[config.mk]
export PLATFORM = ihp-sg13g2
export DESIGN_NAME = seq_divider_2n_by_n
export DESIGN_NICKNAME = d
export VERILOG_FILES = /design/src/rtl/seq_divider_2n_by_n.sv
export SDC_FILE = /design/constraint.sdc
export NUM_CORES = 1
export LEC_CHECK = 0
export BUFFER_PORTS_ARGS = -buffer_cell sg13g2_buf_2
export CORE_UTILIZATION = 29
export CTS_CLUSTER_DIAMETER = 30
export DETAILED_ROUTE_END_ITERATION = 16
export GPL_TIMING_DRIVEN = 0
export HOLD_SLACK_MARGIN = 0.06
export MAX_ROUTING_LAYER = Metal4
export PLACE_DENSITY = 0.55
export SLEW_MARGIN = 20
export SYNTH_ARGS = -nofsm -noshare
export SYNTH_HDL_FRONTEND = slang
export SYNTH_SLANG_ARGS = --single-unit
[constraint.sdc]
create_clock -name clk -period 1.9 [get_ports clk]
set_clock_uncertainty 0.15 [all_clocks]
set_input_delay 0.57 -clock clk [delete_from_list [all_inputs] [get_ports clk]]
set_output_delay 0.57 -clock clk [all_outputs]
set_load 0.02 [all_outputs]
[src/rtl/seq_divider_2n_by_n.sv]
// Iterative restoring unsigned divider: 2N-bit dividend / N-bit divisor.
// Produces one quotient bit per clock, with valid/ready handshakes on both sides
// and a single operation in flight at a time.
module seq_divider_2n_by_n #(
    parameter int unsigned N = 4
) (
    input  logic           clk,
    input  logic           rst_n,
    input  logic           in_valid,
    output logic           in_ready,
    input  logic [2*N-1:0] x,
    input  logic [N-1:0]   y,
    output logic           out_valid,
    input  logic           out_ready,
    output logic [2*N-1:0] q,
    output logic [N-1:0]   r,
    output logic           dbz
);

    localparam int unsigned CntW = (2 * N > 1) ? $clog2(2 * N) : 1;
    localparam logic [CntW-1:0] LastIter = CntW'(2 * N - 1);

    typedef enum logic [1:0] {
        StIdle,
        StRun,
        StDone
    } state_e;

    state_e          state;
    logic [CntW-1:0] cnt;
    logic [2*N-1:0]  qreg;     // dividend shifts out the top, quotient bits shift in
    logic [N:0]      rem;      // one extra bit so the shifted value never overflows
    logic [N-1:0]    divisor;
    logic            dbz_lat;

    logic [N:0]      trial;
    logic            fits;
    logic [N:0]      rem_nx;
    logic [2*N-1:0]  qreg_nx;

    // One restoring step: shift in the next dividend bit and subtract if it fits.
    always_comb begin
        trial   = {rem[N-1:0], qreg[2*N-1]};
        fits    = (trial >= {1'b0, divisor});
        rem_nx  = fits ? (trial - {1'b0, divisor}) : trial;
        qreg_nx = {qreg[2*N-2:0], fits};
    end

    // Control FSM with datapath registers and registered handshake/result outputs.
    always_ff @(posedge clk or negedge rst_n) begin
        if (!rst_n) begin
            state     <= StIdle;
            in_ready  <= 1'b1;
            out_valid <= 1'b0;
            q         <= '0;
            r         <= '0;
            dbz       <= 1'b0;
            cnt       <= '0;
            qreg      <= '0;
            rem       <= '0;
            divisor   <= '0;
            dbz_lat   <= 1'b0;
        end else begin
            unique case (state)
                StIdle: begin
                    if (in_valid && in_ready) begin
                        in_ready <= 1'b0;
                        cnt      <= '0;
                        divisor  <= y;
                        if (y == '0) begin
                            // Divide by zero: saturate both results, skip iteration.
                            qreg    <= '1;
                            rem     <= '1;
                            dbz_lat <= 1'b1;
                            state   <= StDone;
                        end else begin
                            qreg    <= x;
                            rem     <= '0;
                            dbz_lat <= 1'b0;
                            state   <= StRun;
                        end
                    end
                end
                StRun: begin
                    qreg <= qreg_nx;
                    rem  <= rem_nx;
                    cnt  <= cnt + 1'b1;
                    if (cnt == LastIter) begin
                        // Publish straight from the last step to save a cycle.
                        state     <= StDone;
                        out_valid <= 1'b1;
                        q         <= qreg_nx;
                        r         <= rem_nx[N-1:0];
                        dbz       <= 1'b0;
                    end
                end
                StDone: begin
                    if (!out_valid) begin
                        // Only the divide-by-zero path arrives here unpublished.
                        out_valid <= 1'b1;
                        q         <= qreg;
                        r         <= rem[N-1:0];
                        dbz       <= dbz_lat;
                    end else if (out_ready) begin
                        out_valid <= 1'b0;
                        in_ready  <= 1'b1;
                        state     <= StIdle;
                    end
                end
                default: begin
                    state <= StIdle;
                end
            endcase
        end
    end

endmodule

# After elaboration in Yosys (flattened, before gate mapping)

Cells that the tools add are included.
W data, S select, Z words.

Register bits after elaboration: 37
Latch bits: 0
Memory bits (writable): 0
Memory bits (read-only): 0
Bits of input ports: 16
Output and inout port bits: 15
Logic and storage cells: 67
Memories kept: 0

$add $sub $neg: 2
$mul: 0
Div/mod/pow operators: 0
$lt $le $gt $ge: 1
Eq/ne operators: 8
Shifts and indexed selects: 0
Muxes and demuxes: 33
Bitwise operators: 0
Reduce and logical (&&, ||, !) cells: 12

Operator list:

| kind                  | count |
|---|---|
| $mux W8               | 4 |
| $pmux W8 S2           | 2 |
| $mux W4               | 5 |
| $pmux W4 S2           | 2 |
| $mux W2               | 5 |
| $ne A2 B2 Y1 const B  | 5 |
| $mux W1               | 9 |
| $reduce_and A4 Y1     | 2 |
| $pmux W1 S2           | 3 |
| $pmux W2 S3           | 1 |
| $pmux W3 S2           | 1 |
| $reduce_and A2 Y1     | 3 |
| $reduce_bool A2 Y1    | 3 |
| $ge A5 B4 Y1          | 1 |
| $logic_not A4 Y1      | 1 |
| $sub A4 B4 Y4         | 1 |
| $add A3 B1 Y3 const B | 1 |
| $eq A3 B3 Y1 const B  | 1 |
| $mux W3               | 1 |
| $reduce_and A3 Y1     | 1 |
| $eq A2 B1 Y1 const B  | 1 |
| $eq A2 B2 Y1 const B  | 1 |
| $logic_not A2 Y1      | 1 |
| $logic_and A1 B1 Y1   | 1 |

# Depth between registers and ports, before layout

Gate-level depths: netlist (run 1).

Depth in word-level cells: 4
Mapped depth: 8
Depth with buffers taken out: 6

# Worst setup path before layout (run 1)

No wires, ideal clock.

Kind: input-to-reg
Start: input y[2]
End: register rem[0]
Library setup time: 0.129 ns
Data arrival time: 1.288 ns
Data required time: 1.621 ns
Path slack: 0.333 ns
Cell stages on the path: 5
Buffers on the path: 0
Cells stage by stage: nor4_2 nor2b_1 nor2b_2 a21oi_1 o21ai_1

Cells in the longest elaborated chain, start to end: 4

RTL lines:

| item                 | RTL line | source |
|---|---|---|
| start, declared      | 12       | `input logic [N-1:0] y,` |
| $logic_not A4 Y1     | 70       | `if (y == '0) begin` |
| $mux W4              | 70       |  |
| $mux W4              | 66       | `if (in_valid && in_ready) begin` |
| $pmux W4 S2          | 64       | `unique case (state)` |
| end signal, assigned | 86       | `rem <= rem_nx;` |
| end, declared        | 32       | `logic [N:0] rem;` |

Every way passes these cells. The select of a mux whose other input is x is not followed.
A chain may end at the register's enable or synchronous reset.

# Worst setup path after layout (run 1)

Start: register state[0]
End: register q[5]

Cells in the longest elaborated chain, start to end: 3
Elaborated cells between the ends (all ways): 7
Classes of those cells: 4 x eq/ne; 1 x mux; 2 x reduce/logical

RTL lines:

| item                                                                | RTL line | source |
|---|---|---|
| start, declared                                                     | 29       | `state_e state;` |
| start signal, assigned                                              | 52       | `state <= StIdle;` |
| start signal, assigned                                              | 75       | `state <= StDone;` |
| start signal, assigned                                              | 80       | `state <= StRun;` |
| $eq A2 B2 Y1 / $eq A2 B1 Y1 (equally long branches)                 | 64       |  |
| $ne A2 B2 Y1 (no line) / $reduce_bool A2 Y1 (equally long branches) | n/a      |  |
| $reduce_and A3 Y1 (no line)                                         | n/a      |  |
| end signal, assigned                                                | 92       | `q <= qreg_nx;` |
| end signal, assigned                                                | 101      | `q <= qreg;` |
| end, declared                                                       | 15       | `output logic [2*N-1:0] q,` |

Parallel ways exist; a longest one is shown, timed or not.

==> flow_summary.toml, run 1 <==
[layout]
finalNetCount = 299
multi_input_area_um2 = 1640
drive_gt1_share_pct = 16.9
fin_cells = 284
utilization_pct = 33.9
syn_to_final_growth_pct = 14.5
seqCellArea_um2 = 1810
antenna_cells = 0
fillers = 842

[placement]
hpwl_um = 5720
port_buffers = 30
place_inst = 272
gp_congestion = 0.578
post-place-ws_ns = -0.0297

[cts]
tritoncts = "built"
clockRootBuffer = "buf_4"
cts_resized = 0
cts_setup_buffers = 0
hold_buffers = 0
cts_inserted_buffers = 9
path_clk_slew_ns = 0.04
clk_path_buf_depth = 2
clk_latency_ns = 0.23
clock_sinks = 37
cts_max_level = 3

[hold_path]
whs_path_depth = 2
hold_path_startpoint = "q[1]"
min_to = "q[1]"
hp-class = "register to register"

[detailed_routing]
route.detailed.drc = 0
drtPass1Iterations = 4
vias = 1736
ant_nets = 0
drt_iter0_drc = 80
totalWireLength_um = 7360
routed_via_density = 6.11
wl_per_cell_um = 25.9

[logic_synthesis]
syn_area_um2 = 3600
synth_area_leaders = "dfrbpq_1 50%, o21ai_1 8.6%, nand2_1 6.2%"
yosys.area.top_type = "dfrbpq_1"
synthTopCellsByCount = "37 x dfrbpq_1, 34 x o21ai_1, 31 x nand2_1"
yosysSeqAreaShare_pct = 50.3
synthFlopType = "dfrbpq_1"
yosysTopAreaCellShare_pct = 50.3
ys_warn_count = 1
post-synth-top-count-cell = "dfrbpq_1"
postSynthCellCount = 228
synth.avg_cell_area_um2 = 15.8
synth_nets = 244
yosys_register_bits = 37
synthDistinctLibCells = 28

[grt]
grt_first_pass_wirelength_um = 11800
grt_use_total_pct = 6.88
grt_pass1_vias = 1866
grt_max_degree = 9
grt-ovfl-total = 0
antenna_found_initial = 0

[sta]
setup_violations = 0
fin_setup_tns_ns = 0
drv_fanout = 0
final_max_slew_viol_count = 0
post-route-min-period_ns = 1.70
min_period_over_period_pct = 89.6
worstMarginPinSlew_ns = 0.436
slew-limit-headroom_pct = 82.6
rsz0062_at_grt = "false"
timing.fmax_mhz = 588
fin_ws_ns = 0.198
hold_viol = 0

[setup_path]
cp_max_fo = 8
critPathKind = "register to register"
path_buf_inv = 4
cp_slowest_cell = "nand4_1"
worstPathCellList = "buf_8 -> buf_1 -> nand4_1 -> nor2_2 -> nor2_2 -> buf_2 -> buf_1 -> o21ai_1"
cp-end-kind = "register"
rrSetupSlack_ns = 0.20
critPathLaunchType = "register"
r2r_cells = 8
cp.required_ns = 1.85
critPathTopFamily = "simple AND/OR/NAND/NOR gates"
worstPathArrival_ns = 1.65
crit_start = "state[0]"
rr_startpoint = "state[0]"
r2r-end = "q[5]"
cpPeakStageDelay_ns = 0.31

[floorplan]
die_w_um = 146
ios = 31
rows = 29
initial_core_util_pct = 29.6
fp.dieH_um = 146
n_tap_cell = 0
core_um2 = 12200
dieArea_um2 = 21400

[pwr]
total_leakage_power_nw = 512
ir_drop_mv = 5.83
power_density_nw_per_um2 = 782

[status]
status = "finished, final reports clean"

[job]
cap_violations = 0
-- worst reg2reg max path: cells and delay by family (launching register included) --
kind,cells,stage delay (ns)
flops,1,0.19
simple gates,3,0.65
compound gates,1,0.11
buf+inv,4,0.48
-- how the worst max path moves through the flow --
stage	endpoint	depth (start not counted)	slack [ns]
after global placement	rem[1]	6	-0.02
after CTS	rem[1]	6	0.21
after floorplan	rem[0]	5	0.33
final	q[5]	8	0.20
after detailed placement	rem[1]	6	-0.03
after global routing	q[5]	8	0.08
-- metrics by stage --
stage          hold WS [ns]  total power, mW  cell area [um^2]
2_1_floorplan         0.117             2.50              3600
4_1_cts               0.137             3.25              4120
6_report              0.136             3.22              4120
3_3_place_gp          0.122             2.83              3870
3_5_place_dp          0.126             2.88              3980
5_1_grt               0.158             3.45              4120
-- cells in the final DEF, fill, tap and decap left out, types with 7 or more instances in the layout --
cell      count
a21oi_1      18
and2_1        8
buf_1        20
buf_2        32
buf_4         9
dfrbpq_1     37
inv_1        10
nand2_1      31
nand2b_1     12
nand3_1      16
nor2_1       10
nor2b_1       7
nor3_1        7
o21ai_1      34
-- sequential cells by signal (all words and copies together), names as in the netlist --
name	flops
cnt	3
dbz	1
dbz_lat	1
divisor	4
in_ready	1
out_valid	1
q	8
qreg	8
r	4
rem	4
state	2
-- layout make-up --
class | instances | area share (%)
multi-input cells | 174 | 39.8
repair buffers | 44 | 9.07
flip-flops and latches | 37 | 44.0
inverters | 7 | 0.924
plain buffers | 10 | 2.64
clock buffers | 9 | 3.17
clock inverters | 3 | 0.396
-- report_power, final --
group	internal, mW	total, mW	switching, mW
clock	0.178	0.364	0.186
sequential	1.55	1.74	0.192
combinational	0.494	1.12	0.627
-- metal layers --
layer   track usage [%]  wire [um]  vias up
Metal2             11.7       3800      790
Metal3             8.46       3510       12
Metal5                -          0        -
Metal4                0         52        0
Metal1                -          -      934
-- kinds of logic (layout without fill, tap and decap cells) --
group                     after synthesis  count (layout)  synth area share, %
buffers and inverters                  17              73                 4.08
DFF                                    37              37                 50.3
xor gates and xnor gates                1               1                0.403
AOI/OAI and AO/OA                      62              62                 16.5
muxes                                   5               5                 2.52
and+or+nand+nor                       106             106                 26.2
Power figures use the tool's default switching activity.
==> run 2: changes to the inputs <==
--- a/config.mk
+++ b/config.mk
@@ -5,14 +5,14 @@
 export SDC_FILE = /design/constraint.sdc
 export NUM_CORES = 1
 export LEC_CHECK = 0
-export BUFFER_PORTS_ARGS = -buffer_cell sg13g2_buf_2
 export CORE_UTILIZATION = 29
 export CTS_CLUSTER_DIAMETER = 30
 export DETAILED_ROUTE_END_ITERATION = 16
+export DONT_BUFFER_PORTS = 1
 export GPL_TIMING_DRIVEN = 0
 export HOLD_SLACK_MARGIN = 0.06
 export MAX_ROUTING_LAYER = Metal4
-export PLACE_DENSITY = 0.55
+export PLACE_DENSITY = 0.52
 export SLEW_MARGIN = 20
 export SYNTH_ARGS = -nofsm -noshare
 export SYNTH_HDL_FRONTEND = slang
==> run 2 against run 1 <==
  * Hold slack better by 0.011 ns
  * Sequential share of layout area up 3.6 points
  * Final cell count down 12%
  * Critical path type unchanged
  * Largest cell class unchanged
  * Final area down 7.5%
  * Fmax up 1.7%
  * Register-to-register slack better by 0.03 ns
  * Largest power group unchanged
==> flow_summary.toml, run 2 (synthesized netlist as in run 1, its figures left out) <==
[cts]
cts_max_level = 3
clockRootBuffer = "buf_4"
cts_setup_buffers = 0
clk_latency_ns = 0.23
hold_buffers = 0
path_clk_slew_ns = 0.05
cts_inserted_buffers = 9
cts_resized = 0
clock_sinks = 37
clk_path_buf_depth = 2
tritoncts = "built"

[setup_path]
rrSetupSlack_ns = 0.23
r2r_cells = 8
critPathLaunchType = "register"
critPathKind = "register to register"
worstPathArrival_ns = 1.62
cp_max_fo = 8
cp.required_ns = 1.85
cp-end-kind = "register"

[floorplan]
initial_core_util_pct = 29.6
n_tap_cell = 0
fp.dieH_um = 146
die_w_um = 146
ios = 31
dieArea_um2 = 21400
core_um2 = 12200
rows = 29

[layout]
layout_commonest_cell = "dfrbpq_1"
syn_to_final_growth_pct = 5.89
finalNetCount = 264
largest_registers = "q x8, qreg x8"
multi_input_area_um2 = 1640
drive_gt1_share_pct = 7.23
final_cell_mix = "37 x dfrbpq_1, 34 x o21ai_1, 31 x nand2_1"
fillers = 834
antenna_cells = 0
seqCellArea_um2 = 1810

[grt]
grt_pass1_vias = 1763
grt_first_pass_wirelength_um = 11300
antenna_found_initial = 0
grt-ovfl-total = 0
grt_use_total_pct = 6.68
grt_max_degree = 38

[placement]
gp_congestion = 0.579
hpwl_um = 5410
port_buffers = 0

[sta]
worstMarginPinSlew_ns = 0.446
hold_viol = 0
post-route-min-period_ns = 1.67
final_max_slew_viol_count = 0
timing.fmax_mhz = 597
min_period_over_period_pct = 88.1
fin_setup_tns_ns = 0
slew-limit-headroom_pct = 82.2
setup_violations = 0
drv_fanout = 0
rsz0062_at_grt = "false"
finalHoldWorstSlack_ns = 0.147

[detailed_routing]
routed_via_density = 6.53
drtPass1Iterations = 4
drt_iter0_drc = 100
wl_metal3_um = 3380
ant_nets = 0
route.detailed.drc = 0
totalWireLength_um = 7120
wl_metal4_um = 96
vias = 1627
metal2_length_um = 3640
wl_per_cell_um = 28.6

[pwr]
power_density_nw_per_um2 = 816
total_leakage_power_nw = 532
ir_drop_mv = 8.32

[hold_path]
hp-class = "register to register"
whs_path_depth = 2

[job]
cap_violations = 0

[status]
status = "finished, final reports clean"
[run 2: changes by cell type in the layout (fill, tap and decap cells not counted)]
cell and change:
buf_2 -30, buf_1 -5
[run 2: final timing paths]
path,start,to
max,state[0],q[2]
min,dbz_lat,dbz
max reg2reg,state[0],q[2]
min reg2reg,dbz_lat,dbz
max in group asynchronous,rst_n,divisor[2]
min in group asynchronous,rst_n,state[0]
[run 2: routing by layer]
metal   GRT usage [%]  part of all wire [%]
Metal3           8.02                    47
Metal2           11.6                    51
Metal4              0                   1.3
Metal5              -                     0
[run 2: worst max-delay path, cell delays in order, from the launching register on]
cell and delay [ns]:
dfrbpq_1 0.20, buf_8 0.08, buf_1 0.14, nand4_1 0.30, nor2_2 0.18, nor2_2 0.14, buf_2 0.12, buf_1 0.13
o21ai_1 0.11
[run 2: report_power, final]
| part | internal, mW | switching, mW | total, mW |
|---|---|---|---|
| Clock | 0.178 | 0.183 | 0.362 |
| Combinational | 0.418 | 0.503 | 0.921 |
| Sequential | 1.55 | 0.281 | 1.83 |
| Total | 2.14 | 0.966 | 3.11 |
[run 2: area by class of cell]
| cell class | count | share of cell area (%) |
|---|---|---|
| Buffer | 10 | 2.85 |
| Clock buffer | 9 | 3.43 |
| Clock inverter | 3 | 0.428 |
| Inverter | 7 | 0.999 |
| Multi-Input combinational cell | 174 | 43.1 |
| Sequential cell | 37 | 47.5 |
| Timing Repair Buffer | 9 | 1.71 |
[run 2: metrics by stage]
stage	power (mW)	util (%)	area [um^2]	worst slack (ns)	cells
2_1_floorplan	2.50	-	3600	0.333	228
3_3_place_gp	2.74	29.6	3600	0.0485	228
3_5_place_dp	2.77	30.2	3670	0.0335	237
4_1_cts	3.14	31.4	3810	0.236	249
5_1_grt	3.34	31.4	3810	0.0729	249
6_report	3.11	31.4	3810	0.226	249
==> run 3: changes to the inputs <==
--- a/config.mk
+++ b/config.mk
@@ -6,13 +6,11 @@
 export NUM_CORES = 1
 export LEC_CHECK = 0
 export CORE_UTILIZATION = 29
-export CTS_CLUSTER_DIAMETER = 30
 export DETAILED_ROUTE_END_ITERATION = 16
 export DONT_BUFFER_PORTS = 1
 export GPL_TIMING_DRIVEN = 0
 export HOLD_SLACK_MARGIN = 0.06
 export MAX_ROUTING_LAYER = Metal4
-export PLACE_DENSITY = 0.52
 export SLEW_MARGIN = 20
 export SYNTH_ARGS = -nofsm -noshare
 export SYNTH_HDL_FRONTEND = slang
==> run 3 against run 2 <==
  * Total power up 0.44%
  * Clock power about the same
  * Flip-flop and latch count unchanged
  * Critical path type unchanged
  * Sequential power about the same
  * Fmax down 1.1%
  * Count of clock-buffer cells in the layout unchanged
  * Non-clock buffer count unchanged
==> flow_summary.toml, run 3 (synthesized netlist as in run 1, its figures left out) <==
[floorplan]
dieArea_um2 = 21400
n_tap_cell = 0
core_um2 = 12200
die_w_um = 146
fp.dieH_um = 146
initial_core_util_pct = 29.6
rows = 29
ios = 31

[cts]
cts_setup_buffers = 0
clk_latency_ns = 0.22
clockRootBuffer = "buf_4"
cts_max_level = 3
clock_sinks = 37
clk_path_buf_depth = 2
path_clk_slew_ns = 0.04
cts_inserted_buffers = 9
hold_buffers = 0
cts_resized = 0
tritoncts = "built"

[layout]
finalNetCount = 264
layout_commonest_cell = "dfrbpq_1"
syn_to_final_growth_pct = 5.89
fillers = 812
final_area_um2 = 3810
antenna_cells = 0
largest_registers = "q x8, qreg x8"
final_cell_mix = "37 x dfrbpq_1, 34 x o21ai_1, 31 x nand2_1"
drive_gt1_share_pct = 7.23

[setup_path]
path_buf_inv = 4
cp_slowest_cell = "nand4_1"
r2r_cells = 8
cp_max_fo = 8
cp.required_ns = 1.84
worstPathCellList = "buf_8 -> buf_1 -> nand4_1 -> nor2_2 -> nor2_2 -> buf_2 -> buf_1 -> o21ai_1"
worstPathArrival_ns = 1.63
critPathKind = "register to register"
cpPeakStageDelay_ns = 0.30
rrSetupSlack_ns = 0.21
cp-end-kind = "register"
critPathTopFamily = "simple AND/OR/NAND/NOR gates"
critPathLaunchType = "register"
rr_startpoint = "state[0]"
r2r-end = "q[2]"

[grt]
grt-ovfl-total = 0
antenna_found_initial = 0
grt_use_total_pct = 6.45
grt_pass1_vias = 1692
grt_max_degree = 38
grt_first_pass_wirelength_um = 11100

[sta]
min_period_over_period_pct = 89.0
post-route-min-period_ns = 1.69
setup_violations = 0
drv_fanout = 0
fin_setup_tns_ns = 0
hold_viol = 0
worstMarginPinSlew_ns = 0.459
timing.fmax_mhz = 591
slew-limit-headroom_pct = 81.7
rsz0062_at_grt = "false"
final_max_slew_viol_count = 0

[pwr]
p_sw_mw = 0.980
total_leakage_power_nw = 536
power.clock.fraction_pct = 11.6
ir_drop_mv = 7.38
power_density_nw_per_um2 = 819
combPwrFrac_pct = 29.6
switching_share_pct = 31.4
seq_power_share_pct = 58.8
p_int_mw = 2.14

[placement]
hpwl_um = 5240
port_buffers = 0
place_area_um2 = 3670
gp_congestion = 0.563

[detailed_routing]
drtPass1Iterations = 4
route.detailed.drc = 0
totalWireLength_um = 7020
ant_nets = 0
routed_via_density = 6.61
vias = 1646
wl_per_cell_um = 28.2
drt_iter0_drc = 71

[job]
cap_violations = 0

[status]
status = "finished, final reports clean"

[hold_path]
min_to = "dbz"
hold_path_startpoint = "dbz_lat"
hp-class = "register to register"
whs_path_depth = 2
run 3: per-stage QoR:
stage | total power, mW | hold WS (ns) | cells | worst slack [ns] | util (%)
3_3_place_gp | 2.71 | 0.133 | 228 | 0.0636 | 29.6
6_report | 3.13 | 0.143 | 249 | 0.209 | 31.4
2_1_floorplan | 2.50 | 0.117 | 228 | 0.333 | -
4_1_cts | 3.13 | 0.146 | 249 | 0.207 | 31.4
3_5_place_dp | 2.77 | 0.136 | 237 | 0.0680 | 30.2
5_1_grt | 3.33 | 0.162 | 249 | 0.0603 | 31.4
run 3: how the worst max path moves through the flow:
stage	cells past startpoint	endpoint	startpoint
3_5_place_dp	5	rem[2]	y[2]
5_1_grt	8	q[2]	state[0]
6_report	8	q[2]	state[0]
3_3_place_gp	5	rem[1]	y[2]
4_1_cts	8	q[2]	state[0]
2_1_floorplan	5	rem[0]	y[2]
run 3: cell type report:
cell class | count | area (um^2) | area share [%]
Clock buffer | 9 | 131 | 3.43
Buffer | 10 | 109 | 2.85
Clock inverter | 3 | 16.3 | 0.428
Inverter | 7 | 38.1 | 0.999
Sequential cell | 37 | 1810 | 47.5
Timing Repair Buffer | 9 | 65.3 | 1.71
Multi-Input combinational cell | 174 | 1640 | 43.1
run 3: routing by layer:
layer	wire, um	GRT usage [%]
Metal4	81	0
Metal2	3830	12.0
Metal5	0	-
Metal3	3100	7.14
run 3: power groups by stage:
| stage | clock [mW] | combinational [mW] | sequential (mW) |
|---|---|---|---|
| after detailed placement | 0 | 0.915 | 1.85 |
| final | 0.363 | 0.925 | 1.84 |
| after global routing | 0.406 | 1.05 | 1.88 |
| after floorplan | 0 | 0.735 | 1.77 |
| after global placement | 0 | 0.870 | 1.84 |
| after CTS | 0.370 | 0.922 | 1.84 |
run 3: worst register-to-register path, stage by stage (launching register included):
cell	delay [ns]
dfrbpq_1	0.19
buf_8	0.08
buf_1	0.14
nand4_1	0.30
nor2_2	0.19
nor2_2	0.14
buf_2	0.12
buf_1	0.14
o21ai_1	0.12
